===== config.mk =====
export PLATFORM = asap7
export DESIGN_NAME = mux8way_rr_arbiter
export DESIGN_NICKNAME = d
export VERILOG_FILES = /design/src/rtl/mux8way_pkg.sv /design/src/rtl/Mux8Way.sv /design/src/rtl/rr_pick8.sv /design/src/rtl/mux8way_rr_arbiter.sv
export SDC_FILE = /design/constraint.sdc
export NUM_CORES = 1
export LEC_CHECK = 0
export ABC_AREA = 1
export BUFFER_PORTS_ARGS = -buffer_cell BUFx2_ASAP7_75t_R
export CORE_ASPECT_RATIO = 0.5
export CORE_MARGIN = 1
export CORE_UTILIZATION = 45
export CORNER = WC
export CTS_BUF_LIST = BUFx8_ASAP7_75t_R
export CTS_CLUSTER_SIZE = 14
export DETAILED_ROUTE_END_ITERATION = 16
export GPL_TIMING_DRIVEN = 0
export PLACE_DENSITY_LB_ADDON = 0.15
export SETUP_SLACK_MARGIN = 2.0
export SYNTH_ARGS = -nofsm -noshare
export SYNTH_HDL_FRONTEND = slang
export SYNTH_HIERARCHICAL = 1
export SYNTH_MINIMUM_KEEP_SIZE = 0
export SYNTH_SLANG_ARGS = --single-unit

===== constraint.sdc =====
# times in ps, capacitances in fF
create_clock -name clk -period 1320 [get_ports clk]
set_input_delay 66 -clock clk [delete_from_list [all_inputs] [get_ports clk]]
set_output_delay 66 -clock clk [all_outputs]
set_load 5 [all_outputs]

===== src/rtl/mux8way_pkg.sv =====
// mux8way_pkg: shared constants and arbiter state type for the 8-way round-robin arbiter
// Contents: N_CH channel count, SEL_W select width, state_t {IDLE, GRANT}
package mux8way_pkg;
  localparam int N_CH = 8;
  localparam int SEL_W = 3;
  typedef enum logic {IDLE, GRANT} state_t;
endpackage


===== src/rtl/Mux8Way.sv =====
// Mux8Way: existing 8-to-1 single-bit multiplexer
// Ports: in[8] data, sel[3] index, out = in[sel]
module Mux8Way (
  input  logic [7:0] in,
  input  logic [2:0] sel,
  output logic       out
);
  assign out = in[sel];
endmodule


===== src/rtl/rr_pick8.sv =====
// rr_pick8: combinational round-robin picker, first requester at or after ptr (wrapping)
// Ports: req[8] requests, ptr[3] highest-priority channel, any = some request, idx[3] winner
import mux8way_pkg::*;
module rr_pick8 (
  input  logic [N_CH-1:0]  req,
  input  logic [SEL_W-1:0] ptr,
  output logic             any,
  output logic [SEL_W-1:0] idx
);
  always_comb begin
    any = |req;
    idx = '0;
    // scan farthest-first so the nearest requester from ptr wins
    for (int k = N_CH - 1; k >= 0; k--)
      if (req[ptr + SEL_W'(k)]) idx = ptr + SEL_W'(k);
  end
endmodule


===== src/rtl/mux8way_rr_arbiter.sv =====
// mux8way_rr_arbiter: round-robin arbiter sharing one Mux8Way between 8 bit-serial requesters
// Ports: clk, reset (async, active-high), req[8], in[8] -> grant[8] one-hot, sel[3], busy, out
// Optional: MUX8WAY_ARB_HOLD_TIMEOUT_EN forces rotation after MAX_HOLD cycles when others wait
import mux8way_pkg::*;
module mux8way_rr_arbiter #(
  parameter int MAX_HOLD = 16,
  parameter int CNT_W = 8
) (
  input  logic             clk,
  input  logic             reset,
  input  logic [N_CH-1:0]  req,
  input  logic [N_CH-1:0]  in,
  output logic [N_CH-1:0]  grant,
  output logic [SEL_W-1:0] sel,
  output logic             busy,
  output logic             out
);
  if (MAX_HOLD < 2 || MAX_HOLD > 256 || (2 ** CNT_W) < MAX_HOLD) begin : g_bad_cfg
    $error("mux8way_rr_arbiter: illegal MAX_HOLD/CNT_W");
  end
  state_t state;
  logic [SEL_W-1:0] ptr, arb_ptr, idx;
  logic any, rel, to, do_arb, mux_out;
`ifdef MUX8WAY_ARB_HOLD_TIMEOUT_EN
  localparam logic [CNT_W-1:0] HOLD_MAX = CNT_W'(MAX_HOLD - 1);
  logic [CNT_W-1:0] hold_cnt;
  // grant is one-hot on sel while in GRANT, so req & ~grant is everyone else
  assign to = hold_cnt == HOLD_MAX && |(req & ~grant);
  always_ff @(posedge clk or posedge reset)
    if (reset) hold_cnt <= '0;
    else hold_cnt <= do_arb ? '0 : (hold_cnt == HOLD_MAX ? hold_cnt : hold_cnt + 1'b1);
`else
  assign to = 1'b0;
`endif
  assign rel = state == GRANT && (!req[sel] || to);
  assign do_arb = state == IDLE || rel;
  // on release the search starts just past the old owner in the same edge
  assign arb_ptr = rel ? sel + 3'd1 : ptr;
  rr_pick8 u_pick (.req(req), .ptr(arb_ptr), .any(any), .idx(idx));
  Mux8Way u_mux (.in(in), .sel(sel), .out(mux_out));
  assign out = mux_out & busy;
  always_ff @(posedge clk or posedge reset)
    if (reset) begin
      state <= IDLE;
      ptr <= '0;
      sel <= '0;
      grant <= '0;
      busy <= 1'b0;
    end else if (do_arb) begin
      if (rel) ptr <= sel + 3'd1;
      if (any) sel <= idx;
      state <= any ? GRANT : IDLE;
      busy <= any;
      grant <= any ? 8'b1 << idx : '0;
    end
endmodule


===== asap7_excerpts/config.mk =====
# Excerpt of asap7/config.mk
# A value set with ?= is a default, which the design's own settings replace.
export DONT_USE_CELLS          = *x1p*_ASAP7* *xp*_ASAP7*
export DONT_USE_CELLS          += SDF* ICG*
export PLACE_DENSITY ?= 0.60
export MIN_ROUTING_LAYER       ?= M2
export MIN_CLK_ROUTING_LAYER   ?= M4
export MAX_ROUTING_LAYER       ?= M7

===== asap7_excerpts/tech.lef =====
# Excerpt of asap7/lef/asap7_tech_1x_201209.lef
LAYER M1
  TYPE ROUTING ;
  DIRECTION VERTICAL ;
  PITCH 0.036 ;
  WIDTH 0.018 ;
END M1
LAYER M2
  TYPE ROUTING ;
  DIRECTION HORIZONTAL ;
  WIDTH 0.018 ;
  PITCH 0.045 0.036 ;
END M2
LAYER M3
  TYPE ROUTING ;
  DIRECTION VERTICAL ;
  PITCH 0.036 ;
  WIDTH 0.018 ;
END M3
LAYER M4
  TYPE ROUTING ;
  DIRECTION HORIZONTAL ;
  PITCH 0.048 ;
  WIDTH 0.024 ;
END M4
LAYER M5
  TYPE ROUTING ;
  DIRECTION VERTICAL ;
  PITCH 0.048 ;
  WIDTH 0.024 ;
END M5
LAYER M6
  TYPE ROUTING ;
  DIRECTION HORIZONTAL ;
  PITCH 0.064 ;
  WIDTH 0.032 ;
END M6
LAYER M7
  TYPE ROUTING ;
  DIRECTION VERTICAL ;
  PITCH 0.064 ;
  WIDTH 0.032 ;
  TYPE ROUTING ;
  DIRECTION VERTICAL ;
END M7
# Excerpt of asap7/lef/asap7sc7p5t_28_R_1x_220121a.lef
SITE asap7sc7p5t
  CLASS CORE ;
  SIZE 0.054 BY 0.270 ;
END asap7sc7p5t

===== asap7_excerpts/setRC.tcl =====
# Excerpt of asap7/setRC.tcl
# Resistance in kohm and capacitance in fF, per um of wire. Final timing uses extracted values instead.
set_layer_rc -layer M2 -resistance 4.62311E-02 -capacitance 1.84542E-01
set_layer_rc -layer M3 -resistance 3.63251E-02 -capacitance 1.53955E-01
set_layer_rc -layer M4 -resistance 2.03083E-02 -capacitance 1.89434E-01
set_layer_rc -layer M5 -resistance 1.93005E-02 -capacitance 1.71593E-01
set_layer_rc -layer M6 -resistance 1.18619E-02 -capacitance 1.76146E-01
set_layer_rc -layer M7 -resistance 1.25311E-02 -capacitance 1.47030E-01
set_wire_rc -signal -resistance 3.23151E-02 -capacitance 1.73323E-01
set_wire_rc -clock -resistance 5.13971E-02 -capacitance 1.44549E-01

===== asap7_excerpts/cells.lib =====
/* An excerpt, not the whole library; the values are those that the flow read. Cells: for some kinds
   of gate, the type with the most instances after synthesis (run 1). It also covers part of the
   worst setup path after layout (run 1). Some of that path's arcs have their delay table, with only
   the index points near the path's slews and loads. Units and nominal conditions, the same in each
   file, are given once. Everything else is left out. */
/* asap7/lib/NLDM/asap7sc7p5t_INVBUF_RVT_SS_nldm_220122.lib.gz */
library (asap7sc7p5t_INVBUF_RVT_SS_nldm_211120) {
  delay_model : table_lookup;
  capacitive_load_unit (1,ff);
  leakage_power_unit : "1pW";
  time_unit : "1ps";
  voltage_unit : "1V";
  nom_temperature : 100;
  nom_voltage : 0.63;
  operating_conditions (PVT_0P63V_100C) {
    process : 1;
    temperature : 100;
    voltage : 0.63;
  }
  lu_table_template (delay_template_7x7_x1) {
    variable_1 : input_net_transition;
    variable_2 : total_output_net_capacitance;
  }
  cell (BUFx12f_ASAP7_75t_R) {
    area : 0.26244;
    pin (Y) {
      direction : output;
      function : "A";
      max_capacitance : 368.64;
      timing () {
        related_pin : "A";
        timing_sense : positive_unate;
        timing_type : combinational;
        cell_fall (delay_template_7x7_x1) {
          index_1 ("40, 80");
          index_2 ("5.76, 11.52");
          values ( \
            "35.9052, 39.4659", \
            "45.8674, 49.6192" \
          );
        }
      }
    }
    pin (A) {
      direction : input;
      capacitance : 2.17579;
      rise_capacitance : 2.17579;
      fall_capacitance : 2.17482;
    }
  }
  cell (INVx1_ASAP7_75t_R) {
    area : 0.04374;
    leakage_power () {
      value : 707.158;
    }
    pin (Y) {
      direction : output;
      function : "!A";
      max_capacitance : 46.08;
    }
    pin (A) {
      direction : input;
      capacitance : 0.578766;
      rise_capacitance : 0.578766;
      fall_capacitance : 0.578112;
    }
  }
  cell (INVx3_ASAP7_75t_R) {
    area : 0.0729;
    pin (Y) {
      direction : output;
      function : "!A";
      max_capacitance : 92.16;
      timing () {
        related_pin : "A";
        timing_sense : negative_unate;
        timing_type : combinational;
        cell_fall (delay_template_7x7_x1) {
          index_1 ("80, 160");
          index_2 ("1.44, 2.88, 5.76");
          values ( \
            "19.9924, 26.2912, 36.0137", \
            "26.8484, 35.6306, 49.2485" \
          );
        }
      }
    }
    pin (A) {
      direction : input;
      capacitance : 1.64217;
      rise_capacitance : 1.64217;
      fall_capacitance : 1.6398;
    }
  }
}
/* asap7/lib/NLDM/asap7sc7p5t_OA_RVT_SS_nldm_211120.lib.gz */
library (asap7sc7p5t_OA_RVT_SS_nldm_211120) {
  cell (OAI21x1_ASAP7_75t_R) {
    area : 0.11664;
    leakage_power () {
      value : 1909.21;
    }
    pin (Y) {
      direction : output;
      function : "(!A1 * !A2) + (!B)";
      max_capacitance : 46.08;
    }
    pin (A1) {
      direction : input;
      capacitance : 1.02824;
      rise_capacitance : 1.02824;
      fall_capacitance : 1.01848;
    }
    pin (A2) {
      direction : input;
      capacitance : 0.874367;
      rise_capacitance : 0.874367;
      fall_capacitance : 0.872499;
    }
    pin (B) {
      direction : input;
      capacitance : 1.16756;
      rise_capacitance : 1.16664;
      fall_capacitance : 1.16756;
    }
  }
}
/* asap7/lib/NLDM/asap7sc7p5t_SIMPLE_RVT_SS_nldm_211120.lib.gz */
library (asap7sc7p5t_SIMPLE_RVT_SS_nldm_211120) {
  lu_table_template (delay_template_7x7_x1) {
    variable_1 : input_net_transition;
    variable_2 : total_output_net_capacitance;
  }
  cell (NAND2x1_ASAP7_75t_R) {
    area : 0.08748;
    pin (Y) {
      direction : output;
      function : "(!A) + (!B)";
      max_capacitance : 46.08;
      timing () {
        related_pin : "B";
        timing_sense : negative_unate;
        timing_type : combinational;
        cell_rise (delay_template_7x7_x1) {
          index_1 ("20, 40");
          index_2 ("2.88, 5.76, 11.52");
          values ( \
            "31.8669, 50.5575, 87.4359", \
            "39.2225, 57.8283, 94.6082" \
          );
        }
      }
    }
    pin (A) {
      direction : input;
      capacitance : 0.924899;
      rise_capacitance : 0.924899;
      fall_capacitance : 0.89242;
    }
    pin (B) {
      direction : input;
      capacitance : 0.924444;
      rise_capacitance : 0.924352;
      fall_capacitance : 0.924444;
    }
  }
  cell (NOR2x1_ASAP7_75t_R) {
    area : 0.08748;
    leakage_power () {
      value : 1352.53;
    }
    pin (Y) {
      direction : output;
      function : "(!A * !B)";
      max_capacitance : 46.08;
      timing () {
        related_pin : "B";
        timing_sense : negative_unate;
        timing_type : combinational;
        cell_fall (delay_template_7x7_x1) {
          index_1 ("10, 20, 40, 80");
          index_2 ("0.72, 1.44");
          values ( \
            "11.8605, 15.5936", \
            "15.4593, 19.281", \
            "20.5977, 25.8017", \
            "27.8939, 35.2207" \
          );
        }
      }
    }
    pin (A) {
      direction : input;
      capacitance : 0.940205;
      rise_capacitance : 0.913092;
      fall_capacitance : 0.940205;
    }
    pin (B) {
      direction : input;
      capacitance : 0.955654;
      rise_capacitance : 0.955654;
      fall_capacitance : 0.953931;
    }
  }
  cell (OR3x1_ASAP7_75t_R) {
    area : 0.08748;
    pin (Y) {
      direction : output;
      function : "(A) + (B) + (C)";
      max_capacitance : 46.08;
      timing () {
        related_pin : "C";
        timing_sense : positive_unate;
        timing_type : combinational;
        cell_fall (delay_template_7x7_x1) {
          index_1 ("40, 80");
          index_2 ("0.72, 1.44");
          values ( \
            "49.9615, 55.4759", \
            "55.8616, 61.5917" \
          );
        }
      }
    }
    pin (A) {
      direction : input;
      capacitance : 0.549179;
      rise_capacitance : 0.549179;
      fall_capacitance : 0.548439;
    }
    pin (B) {
      direction : input;
      capacitance : 0.510903;
      rise_capacitance : 0.504309;
      fall_capacitance : 0.510903;
    }
    pin (C) {
      direction : input;
      capacitance : 0.511424;
      rise_capacitance : 0.50249;
      fall_capacitance : 0.511424;
    }
  }
}

**Use of the excerpt's cells after synthesis (run 1)**

Cells by type:

| cell type | number | area of all instances (sq um) |
|---|---|---|
| OAI21x1 | 62 | 7.232 |
| NOR2x1 | 42 | 3.674 |
| INVx1 | 37 | 1.618 |
| NAND2x1 | 24 | 2.100 |
| OR3x1 | 8 | 0.700 |
| BUFx12f | 3 | 0.787 |
| INVx3 | 1 | 0.073 |
| other types (22) | 86 | 13.589 |
| all cells | 263 | 29.772 |

**Slew, load and delay along the final worst setup path (run 1)**

Extracted parasitics: loads include the wires, and delays are computed at the effective capacitance, not at the whole load.

- Kind: flip-flop to flip-flop
- Clock arrival at the launching flip-flop: 62.5 ps

Arcs:

| cell type | timing arc | edges | wire delay to the input (ps) | slew at the input (ps) | fanout | load capacitance (fF) | cell delay (ps) |
|---|---|---|---|---|---|---|---|
| DFFASRHQNx1 | CLK -> QN | rise -> fall | 0.0 | 21.8 | 1 | 2.39 | 105.0 |
| BUFx12f | A -> Y | fall -> fall | 0.3 | 55.8 | 7 | 10.61 | 42.7 |
| INVx8 | A -> Y | fall -> rise | 0.3 | 19.1 | 11 | 13.28 | 20.3 |
| NOR2x1 | B -> Y | rise -> fall | 1.1 | 30.0 | 1 | 0.96 | 19.5 |
| NOR2x1 | A -> Y | fall -> rise | 0.0 | 20.6 | 1 | 1.14 | 21.3 |
| OAI21x1 | A1 -> Y | rise -> fall | 0.1 | 25.7 | 2 | 1.99 | 21.6 |
| NAND2x1 | B -> Y | fall -> rise | 0.2 | 39.6 | 5 | 5.41 | 55.1 |
| INVx3 | A -> Y | rise -> fall | 0.5 | 90.7 | 2 | 2.91 | 27.6 |
| NAND2x2 | B -> Y | fall -> rise | 0.2 | 30.3 | 6 | 5.83 | 36.0 |
| OAI21x1 | A2 -> Y | rise -> fall | 0.4 | 54.4 | 4 | 4.91 | 41.8 |
| BUFx6f | A -> Y | fall -> fall | 1.0 | 60.8 | 10 | 12.93 | 50.8 |
| XOR2x1 | B -> Y | fall -> fall | 2.4 | 32.2 | 4 | 3.23 | 50.6 |
| AOI21x1 | A2 -> Y | fall -> rise | 0.2 | 42.5 | 3 | 3.20 | 40.1 |
| AOI21x1 | B -> Y | rise -> fall | 0.3 | 59.0 | 2 | 2.03 | 30.7 |
| NOR2x1 | A -> Y | fall -> rise | 0.2 | 32.8 | 2 | 2.01 | 29.9 |
| NAND2x1 | B -> Y | rise -> fall | 0.1 | 40.8 | 2 | 2.07 | 26.2 |
| OAI21x1 | A2 -> Y | fall -> rise | 0.2 | 30.6 | 1 | 1.17 | 24.1 |
| NOR2x1 | B -> Y | rise -> fall | 0.1 | 32.1 | 1 | 0.97 | 20.1 |
| OAI21x1 | A2 -> Y | fall -> rise | 0.1 | 21.1 | 1 | 1.11 | 21.6 |
| AOI21x1 | A2 -> Y | rise -> fall | 0.1 | 29.5 | 1 | 0.94 | 17.6 |
| OAI21x1 | A2 -> Y | fall -> rise | 0.1 | 19.2 | 5 | 3.58 | 36.7 |
| INVx1 | A -> Y | rise -> fall | 0.8 | 62.9 | 5 | 3.53 | 42.3 |
| OR3x1 | C -> Y | fall -> fall | 0.2 | 49.7 | 1 | 1.17 | 54.8 |
| OAI21x1 | A2 -> Y | fall -> rise | 0.1 | 23.8 | 1 | 0.62 | 19.0 |

- Arrival: 927.1 ps
- Data required time: 1355.9 ps
- Slack: 428.7 ps

==> flow_summary.ini, run 1 <==
[worst_setup_path]
critical_path.max_stage_delay_ps = 105
crit_path_cell_trace = BUFx12f -> INVx8 -> NOR2x1 -> NOR2x1 -> OAI21x1 -> NAND2x1 -> INVx3 -> NAND2x2 -> OAI21x1 -> BUFx6f -> XOR2x1 -> AOI21x1 -> AOI21x1 -> NOR2x1 -> NAND2x1 -> OAI21x1 -> NOR2x1 -> OAI21x1 -> AOI21x1 -> OAI21x1 -> INVx1 -> OR3x1 -> OAI21x1
crit_type = reg -> reg
cpMostUsedCell = OAI21x1_ASAP7_75t_R
start_kind = flip-flop
critPathMaxFanout = 11
critical_path.n_buffers_inverters = 5
critical_path_arrival_ps = 927
worst_path_max_delay_cell = DFFASRHQNx1_ASAP7_75t_R
critical_path.top_delay_family = simple AND/OR/NAND/NOR gates
cp.required_ps = 1356
crit_path_end_kind = flip-flop

[placed_design]
gp_congestion = 0.529
port_buffers = 30
place_hpwl_um = 473

[global_route]
grt.total_usage_pct = 6.90
grt_pass1_wl_um = 952
grt_overflow = 0
pin_count_of_the_biggest_net_entering_global_routing = 16
first_global_vias = 2132

[cts]
tritoncts.num_buffers = 3
root_buffer = BUFx8_ASAP7_75t_R
cts_hold_buffers = 0
htree_num_levels = 1
cts_repair_resize_count = 0
clock_sinks = 15
post_cts_setup_buffers = 0
cts.reportedPaths.clkPinSlew_ps = 22
tritoncts = built
clk-insertion-delay-late_ps = 62
cts_buffer_depth = 2

[route]
drc = 0
drt-total-wl_um = 565
m4_wirelength_um = 29
detailroute.wirelength.m3_um = 263
routed-via-count = 2221
dr.pass1.iters = 2
wl_per_cell_um = 1.60
postRouteAntennaNets = 0
detail_route.vias_per_cell = 6.29
routed.top_layer = M5
drtIter0Drc = 23
drt-m2-wl_um = 253

[synthesis]
yosys_most_used_dff = DFFASRHQNx1_ASAP7_75t_R
synthDistinctLibCells = 29
ys_seq_elements = 15
netlist_area_um2 = 29.8
synth_common_cells = 62 x OAI21x1_ASAP7_75t_R, 42 x NOR2x1_ASAP7_75t_R, 37 x INVx1_ASAP7_75t_R, 24 x NAND2x1_ASAP7_75t_R, 17 x AOI21x1_ASAP7_75t_R
syn-instance-count = 263
syn-mean-instance-area_um2 = 0.113
synth_async_sr_flop_share_pct = 100
yosys.area.top_type = OAI21x1_ASAP7_75t_R
synth_most_common_cell = OAI21x1_ASAP7_75t_R
synth_top_area_share_pct = 24.3
share_of_the_yosys_chip_area_belonging_to_registers_pct = 19.1
yosys_warnings = 34
synth.area.top_cells = OAI21x1_ASAP7_75t_R 24%, DFFASRHQNx1_ASAP7_75t_R 19%, NOR2x1_ASAP7_75t_R 12%

[floorplanning]
die_height_um = 7.75
io_pins = 31
die_w_um = 13.5
rows = 21
dieArea_um2 = 105
initial_utilization_pct = 45.9
fp.coreArea_um2 = 64.9

[sta]
min_period_ps = 891
timing.slew.headroom_pct = 36.0
max_freq_mhz = 1120
setup_viol_count_final = 0
maxSlewViolCount = 0
fin_skew_ps = 2.78
fin_tns_setup_ps = 0
timing.final.crit_share_pct = 67.5
tightestPinTransition_ps = 205
setup_repair_after_global_routing_missed_its_margin = false
finalHoldViolCount = 0

[cells_and_area]
ff_latch_area_um2 = 5.69
synthToLayoutAreaGrowth_pct = 15.6
num-fill-cells = 363
layout-drive-gt1-share_pct = 25.1
num_antenna_cells = 0
multiInputGateArea_um2 = 20.3
utilization_pct = 53.0
num-nets-final = 330

[outcome]
status = finished clean

[run]
max_cap_viol_count = 0

[worst_hold_path]
hold_class = in -> async
-- metal layers --
metal | vias to the layer above | GRT usage (%)
M1 | 918 | -
M7 | - | 0
M5 | 0 | 1.85
M6 | 0 | 0
M3 | 81 | 13.5
M2 | 1200 | 17.3
M4 | 22 | 0.918
-- cells in the final DEF (no fill, tap or decap) --
master / count
BUFx3_ASAP7_75t_R: 1
XNOR2x2_ASAP7_75t_R: 2
OR5x1_ASAP7_75t_R: 1
BUFx12f_ASAP7_75t_R: 3
BUFx4_ASAP7_75t_R: 1
AOI21x1_ASAP7_75t_R: 17
TIEHIx1_ASAP7_75t_R: 15
INVx1_ASAP7_75t_R: 37
NAND2x1_ASAP7_75t_R: 24
NAND2x2_ASAP7_75t_R: 3
INVx3_ASAP7_75t_R: 1
BUFx8_ASAP7_75t_R: 3
NOR2x1_ASAP7_75t_R: 42
XNOR2x1_ASAP7_75t_R: 1
XOR2x2_ASAP7_75t_R: 3
AO21x1_ASAP7_75t_R: 7
INVx2_ASAP7_75t_R: 3
OAI21x1_ASAP7_75t_R: 62
BUFx2_ASAP7_75t_R: 31
OR4x1_ASAP7_75t_R: 2
OR3x1_ASAP7_75t_R: 8
INVx8_ASAP7_75t_R: 1
INVx4_ASAP7_75t_R: 2
AND2x2_ASAP7_75t_R: 13
NAND3x1_ASAP7_75t_R: 1
DFFASRHQNx1_ASAP7_75t_R: 15
OA21x2_ASAP7_75t_R: 5
BUFx6f_ASAP7_75t_R: 4
NOR2x2_ASAP7_75t_R: 2
XOR2x1_ASAP7_75t_R: 1
-- cell type report --
class	instances	area share (%)
tie cells	15	1.91
inverters	43	6.10
well taps	42	3.56
clock buffers	3	1.53
plain buffers	10	4.75
clock inverters	1	0.254
repair buffers	30	6.36
multi-input cells	194	59.0
flip-flops and latches	15	16.5
-- registers in the layout, indices dropped and copies added (netlist names) --
| name | cells |
|---|---|
| state | 1 |
| grant | 8 |
| ptr | 3 |
| sel | 3 |
-- cell families after synthesis --
kind of cell              share of synthesized area (%)
DFF                                                19.1
other                                             0.147
AOI/OAI and AO/OA                                  34.7
and+or+nand+nor                                    29.6
buffers and inverters                              12.5
xor gates and xnor gates                           3.87
-- through the flow --
stage	std cells	hold slack, ps	instance area, µm²	worst slack [ps]
after floorplan	277	85.7	30.4	494
after global placement	349	95.7	33.8	442
after detailed placement	349	96.5	33.8	429
after CTS	353	58.9	34.4	430
after global routing	353	64.8	34.4	385
final	353	57.2	34.4	429
-- final timing paths --
path,from,end,slack [ps],cells after the start
setup / recovery,sel[0],grant[7],429,23
hold / removal,reset,grant[2],57,2
setup reg to reg,sel[0],grant[7],429,23
hold reg to reg,ptr[1],ptr[1],96,3
max in group asynchronous,reset,ptr[2],1226,2
min in group clk,ptr[1],ptr[1],96,3
Power of run 1 is left out: the tool's default activity adds up to more than one toggle a clock period on the data nets, which glitch-free logic cannot reach.
==> inputs of run 2 (changes only) <==
==> constraint.sdc (replaced) <==
# times in ps, capacitances in fF
create_clock -name clk -period 870 [get_ports clk]
set_input_delay 43.5 -clock clk [delete_from_list [all_inputs] [get_ports clk]]
set_output_delay 43.5 -clock clk [all_outputs]
set_load 5 [all_outputs]
==> run 2 against run 1 <==
Against the previous run:
- maximum frequency rose by 6.0%
- worst hold slack got worse by 22 ps
- register-to-register slack got worse by 400 ps
- clock skew fell by 0.21 ps
- utilization rose by 2.9 points
- critical path depth fell by 1
- clock-buffer cell count did not move
- critical endpoint is now grant[1]
==> flow_summary.ini, run 2 (synthesis results as in run 1) <==
[outcome]
status = finished clean

[global_route]
grt_pass1_wl_um = 951
grt_overflow = 0
first_global_vias = 2131
grt.total_usage_pct = 6.90
pin_count_of_the_biggest_net_entering_global_routing = 16

[cts]
cts_buffer_depth = 2
tritoncts = built
clk-insertion-delay-late_ps = 62
cts.reportedPaths.clkPinSlew_ps = 22
tritoncts.num_buffers = 3
htree_num_levels = 1
cts_hold_buffers = 0
clock_sinks = 15
root_buffer = BUFx8_ASAP7_75t_R

[sta]
fin_skew_ps = 2.57
timing.final.crit_share_pct = 96.7
min_period_ps = 841
maxSlewViolCount = 0
max_freq_mhz = 1190
tightestPinTransition_ps = 207
fin_tns_setup_ps = 0
setup_viol_count_final = 0
finalHoldViolCount = 0
timing.slew.headroom_pct = 35.3

[placed_design]
place_hpwl_um = 473
gp_congestion = 0.529
detailed_place.area_um2 = 33.8
port_buffers = 30

[floorplanning]
die_height_um = 7.75
dieArea_um2 = 105
rows = 21
io_pins = 31
die_w_um = 13.5
fp.coreArea_um2 = 64.9
initial_utilization_pct = 45.9

[route]
routed-via-count = 2314
drt-total-wl_um = 581
postRouteAntennaNets = 0
wl_per_cell_um = 1.55
drtIter0Drc = 33
detail_route.vias_per_cell = 6.15
drc = 0
dr.pass1.iters = 3

[cells_and_area]
layout.cell_area.non_filler_um2 = 36.3
layout.cells.most_common = OAI21x1_ASAP7_75t_R
num-fill-cells = 362
num_antenna_cells = 0
top_regs = grant: 8 flops, ptr: 3 flops, sel: 3 flops
utilization_pct = 55.9
commonest_cells_after_routing_fill_and_taps_aside = 62 x OAI21x1_ASAP7_75t_R, 50 x BUFx2_ASAP7_75t_R, 42 x NOR2x1_ASAP7_75t_R
layout-drive-gt1-share_pct = 31.4
synthToLayoutAreaGrowth_pct = 21.8
largest_reg_flops = 8
num-nets-final = 353
regMostFlops = grant

[worst_setup_path]
critical_path_arrival_ps = 877
worst-r2r-setup-slack_ps = 29
crit_type = reg -> reg
start_kind = flip-flop
cp.required_ps = 906
critPathMaxFanout = 7
crit_path_end_kind = flip-flop

[run]
max_cap_viol_count = 0

[worst_hold_path]
hold_class = in -> async
==> run 2: through the flow <==
step,hold slack [ps],setup slack (ps),cells
finish,35.1,28.9,376
global route,42.3,-2.64,376
CTS,36.4,5.10,353
detailed placement,96.5,-21.2,349
global placement,95.7,-8.27,349
floorplan,63.2,43.6,277
==> run 2: layer usage <==
metal | GRT usage (%) | vias to the layer above | routed length [µm]
M3 | 13.5 | 89 | 275
M1 | - | 964 | -
M7 | 0 | - | 0
M6 | 0 | 0 | 0
M4 | 0.918 | 22 | 36
M2 | 17.3 | 1239 | 251
M5 | 1.85 | 0 | 18
==> run 2: timing repair <==
item | in CTS | in global routing
gates resized for setup | 2 | 6
setup endpoints to repair | 6 | 6
setup buffers | 0 | 23
pin swaps | 0 | 12
==> run 2: worst max-delay path: stages (launching register included) <==
cell and delay [ps]:
DFFASRHQNx1_ASAP7_75t_R 94, BUFx12_ASAP7_75t_R 53, NAND2x1_ASAP7_75t_R 24, AOI21x1_ASAP7_75t_R 20
OAI21x1_ASAP7_75t_R 32, NAND2x2_ASAP7_75t_R 28, BUFx3_ASAP7_75t_R 34, OAI21x1_ASAP7_75t_R 28
OAI21x1_ASAP7_75t_R 40, BUFx3_ASAP7_75t_R 39, XNOR2x2_ASAP7_75t_R 67, OAI21x1_ASAP7_75t_R 30
AOI21x1_ASAP7_75t_R 33, NOR2x1_ASAP7_75t_R 34, NAND2x1_ASAP7_75t_R 35, OAI21x1_ASAP7_75t_R 22
NOR2x1_ASAP7_75t_R 19, OAI21x1_ASAP7_75t_R 18, AOI21x1_ASAP7_75t_R 22, OAI21x1_ASAP7_75t_R 30
BUFx2_ASAP7_75t_R 40, OR3x1_ASAP7_75t_R 47, OAI21x1_ASAP7_75t_R 19
==> run 2: cell type report <==
cell class                 instances  area (µm²)  share of cell area [%]
multi-input combinational        194        20.4                    56.2
sequential                        15        5.69                    15.7
timing repair buffer              53        3.92                    10.8
inverter                          43        2.19                    6.03
buffer                            10        1.60                    4.42
tap                               42        1.22                    3.38
tie                               15       0.656                    1.81
clock buffer                       3       0.525                    1.45
clock inverter                     1      0.0875                   0.241
==> run 2: worst paths after layout <==
kind,start,end,depth (start not counted)
setup / recovery,sel[0],grant[1],22
max in group asynchronous,reset,sel[1],2
setup reg to reg,sel[0],grant[1],22
hold / removal,reset,ptr[0],2
hold reg to reg,ptr[2],ptr[2],3
min in group clk,ptr[2],ptr[2],3
Power of run 2 is left out for the same reason.
==> inputs of run 3 (changes only) <==
--- a/config.mk
+++ b/config.mk
@@ -7,11 +7,12 @@
 export LEC_CHECK = 0
 export ABC_AREA = 1
 export BUFFER_PORTS_ARGS = -buffer_cell BUFx2_ASAP7_75t_R
-export CORE_ASPECT_RATIO = 0.5
+export CORE_ASPECT_RATIO = 1.2
 export CORE_MARGIN = 1
 export CORE_UTILIZATION = 45
 export CORNER = WC
 export CTS_BUF_LIST = BUFx8_ASAP7_75t_R
+export CTS_CLUSTER_DIAMETER = 20
 export CTS_CLUSTER_SIZE = 14
 export DETAILED_ROUTE_END_ITERATION = 16
 export GPL_TIMING_DRIVEN = 0
==> run 3 against run 2 <==
Against the previous run:
- cell count rose by 4.8%
- global-route usage fell by 0.20 points
- maximum frequency about the same
- sequential cell count unchanged
- first-iteration DRC count decreased by 76%
- clock skew decreased by 0.84 ps
- utilization up 1.5 points
- worst hold slack worse by 0.40 ps
- sequential share of layout area decreased by 0.17 points
- critical path depth unchanged
- critical endpoint is now grant[5]
- largest cell class unchanged
==> flow_summary.ini, run 3 (synthesis results as in run 1) <==
[global_route]
grt_pass1_wl_um = 915
pin_count_of_the_biggest_net_entering_global_routing = 16
grt_overflow = 0
grt.total_usage_pct = 6.70
first_global_vias = 2144

[sta]
tightestPinTransition_ps = 198
postLayoutSetupSlackWorst_ps = 28.2
timing.slew.headroom_pct = 38.1
finalHoldViolCount = 0
min_period_ps = 842
setup_repair_after_global_routing_missed_its_margin = true
maxSlewViolCount = 0
setup_viol_count_final = 0
fin_skew_ps = 1.72
max_freq_mhz = 1190
timing.final.crit_share_pct = 96.8

[route]
drt-total-wl_um = 547
wl_per_cell_um = 1.39
postRouteAntennaNets = 0
dr.pass1.iters = 2
drtIter0Drc = 8
detailroute.wirelength.m3_um = 298
detail_route.vias_per_cell = 5.72
m4_wirelength_um = 17
drt-m2-wl_um = 206
drc = 0
routed-via-count = 2253

[worst_setup_path]
critical_path_arrival_ps = 873
crit_path_end_kind = flip-flop
crit_type = reg -> reg
critPathMaxFanout = 8
cp.required_ps = 901
start_kind = flip-flop

[cells_and_area]
layout-drive-gt1-share_pct = 30.9
regMostFlops = grant
layout.cells.non_filler = 394
commonest_cells_after_routing_fill_and_taps_aside = 62 x OAI21x1_ASAP7_75t_R, 48 x BUFx2_ASAP7_75t_R, 42 x NOR2x1_ASAP7_75t_R
largest_reg_flops = 8
num_antenna_cells = 0
layout.cells.most_common = OAI21x1_ASAP7_75t_R
synthToLayoutAreaGrowth_pct = 23.1
utilization_pct = 57.3
top_regs = grant: 8 flops, ptr: 3 flops, sel: 3 flops
num-nets-final = 349
num-fill-cells = 370

[cts]
root_buffer = BUFx8_ASAP7_75t_R
tritoncts.num_buffers = 3
cts.reportedPaths.clkPinSlew_ps = 19
clock_sinks = 15
tritoncts = built
cts_buffer_depth = 2
htree_num_levels = 1
clk-insertion-delay-late_ps = 61

[floorplanning]
die_w_um = 9.43
rows = 32
initial_utilization_pct = 46.6
die_height_um = 10.9
fp.coreArea_um2 = 63.9
dieArea_um2 = 103
io_pins = 31

[placed_design]
place_hpwl_um = 451
gp_congestion = 0.551
place_ws_ps = -15.3
placedCellCount = 371
port_buffers = 30

[run]
max_cap_viol_count = 0

[outcome]
status = finished clean

[worst_hold_path]
hold_class = in -> async
## run 3: cell types whose count changed in the layout (fill, tap and decap cells not counted)
| cell | delta |
|---|---|
| NAND2x2_ASAP7_75t_R | +2 |
| NAND2x1_ASAP7_75t_R | -2 |
| BUFx3_ASAP7_75t_R | -2 |
| BUFx2_ASAP7_75t_R | -2 |
| INVx1_ASAP7_75t_R | +1 |
| INVx4_ASAP7_75t_R | -1 |
## run 3: final cells by class
cell class                      count  area [µm²]  area share [%]
Tap cell                           64        1.87            5.09
Timing Repair Buffer               49        3.60            9.82
Inverter                           43        2.19            5.97
Multi-Input combinational cell    194        20.5            55.9
Sequential cell                    15        5.69            15.5
Clock buffer                        3       0.525            1.43
Tie cell                           15       0.656            1.79
Buffer                             10        1.60            4.38
Clock inverter                      1      0.0437           0.119
## run 3: metrics by stage
stage / hold slack, ps / TNS, ps / instance area, µm²
2_1_floorplan: 63.2 / 0 / 30.4
3_3_place_gp: 95.4 / -103 / 34.4
3_5_place_dp: 96.1 / -85.9 / 34.4
4_1_cts: 34.4 / 0 / 35.1
5_1_grt: 38.6 / -30.7 / 36.7
6_report: 34.7 / 0 / 36.7
## run 3: worst paths after layout
check | startpoint | to | slack (ps) | cells after the start
max | sel[0] | grant[5] | 28 | 22
min | reset | grant[2] | 35 | 2
max reg2reg | sel[0] | grant[5] | 28 | 22
min reg2reg | ptr[1] | ptr[1] | 95 | 3
max in group asynchronous | reset | sel[2] | 800 | 2
min in group clk | ptr[1] | ptr[1] | 95 | 3
## run 3: critical path: stages, from the launching register on
cell and delay [ps]:
DFFASRHQNx1_ASAP7_75t_R 91, BUFx12_ASAP7_75t_R 52, OAI21x1_ASAP7_75t_R 24, NOR2x1_ASAP7_75t_R 19
OAI21x1_ASAP7_75t_R 33, NAND2x2_ASAP7_75t_R 32, BUFx2_ASAP7_75t_R 39, OAI21x1_ASAP7_75t_R 30
OAI21x1_ASAP7_75t_R 29, BUFx6f_ASAP7_75t_R 38, XOR2x2_ASAP7_75t_R 75, OAI21x1_ASAP7_75t_R 27
AOI21x1_ASAP7_75t_R 33, NOR2x1_ASAP7_75t_R 34, NAND2x1_ASAP7_75t_R 34, OAI21x1_ASAP7_75t_R 21
NOR2x1_ASAP7_75t_R 20, OAI21x1_ASAP7_75t_R 18, AOI21x1_ASAP7_75t_R 22, OAI21x1_ASAP7_75t_R 31
BUFx3_ASAP7_75t_R 37, OR3x1_ASAP7_75t_R 47, OAI21x1_ASAP7_75t_R 19
## run 3: repair_timing
action / CTS / global route
setup endpoints to repair: 6 / 6
resized for setup: 1 / 9
pin swaps: 0 / 12
hold buffers: 0 / 0
setup buffers: 0 / 19
## run 3: routing by layer
metal | share of wire (%) | global-route usage (%) | vias to the layer above
M1 | - | - | 957
M2 | 38 | 14.2 | 1207
M3 | 54 | 14.4 | 61
M4 | 3.1 | 1.09 | 28
M5 | 4.6 | 2.51 | 0
M6 | 0 | 0 | 0
M7 | 0 | 0 | -
Power of run 3 is left out for the same reason.
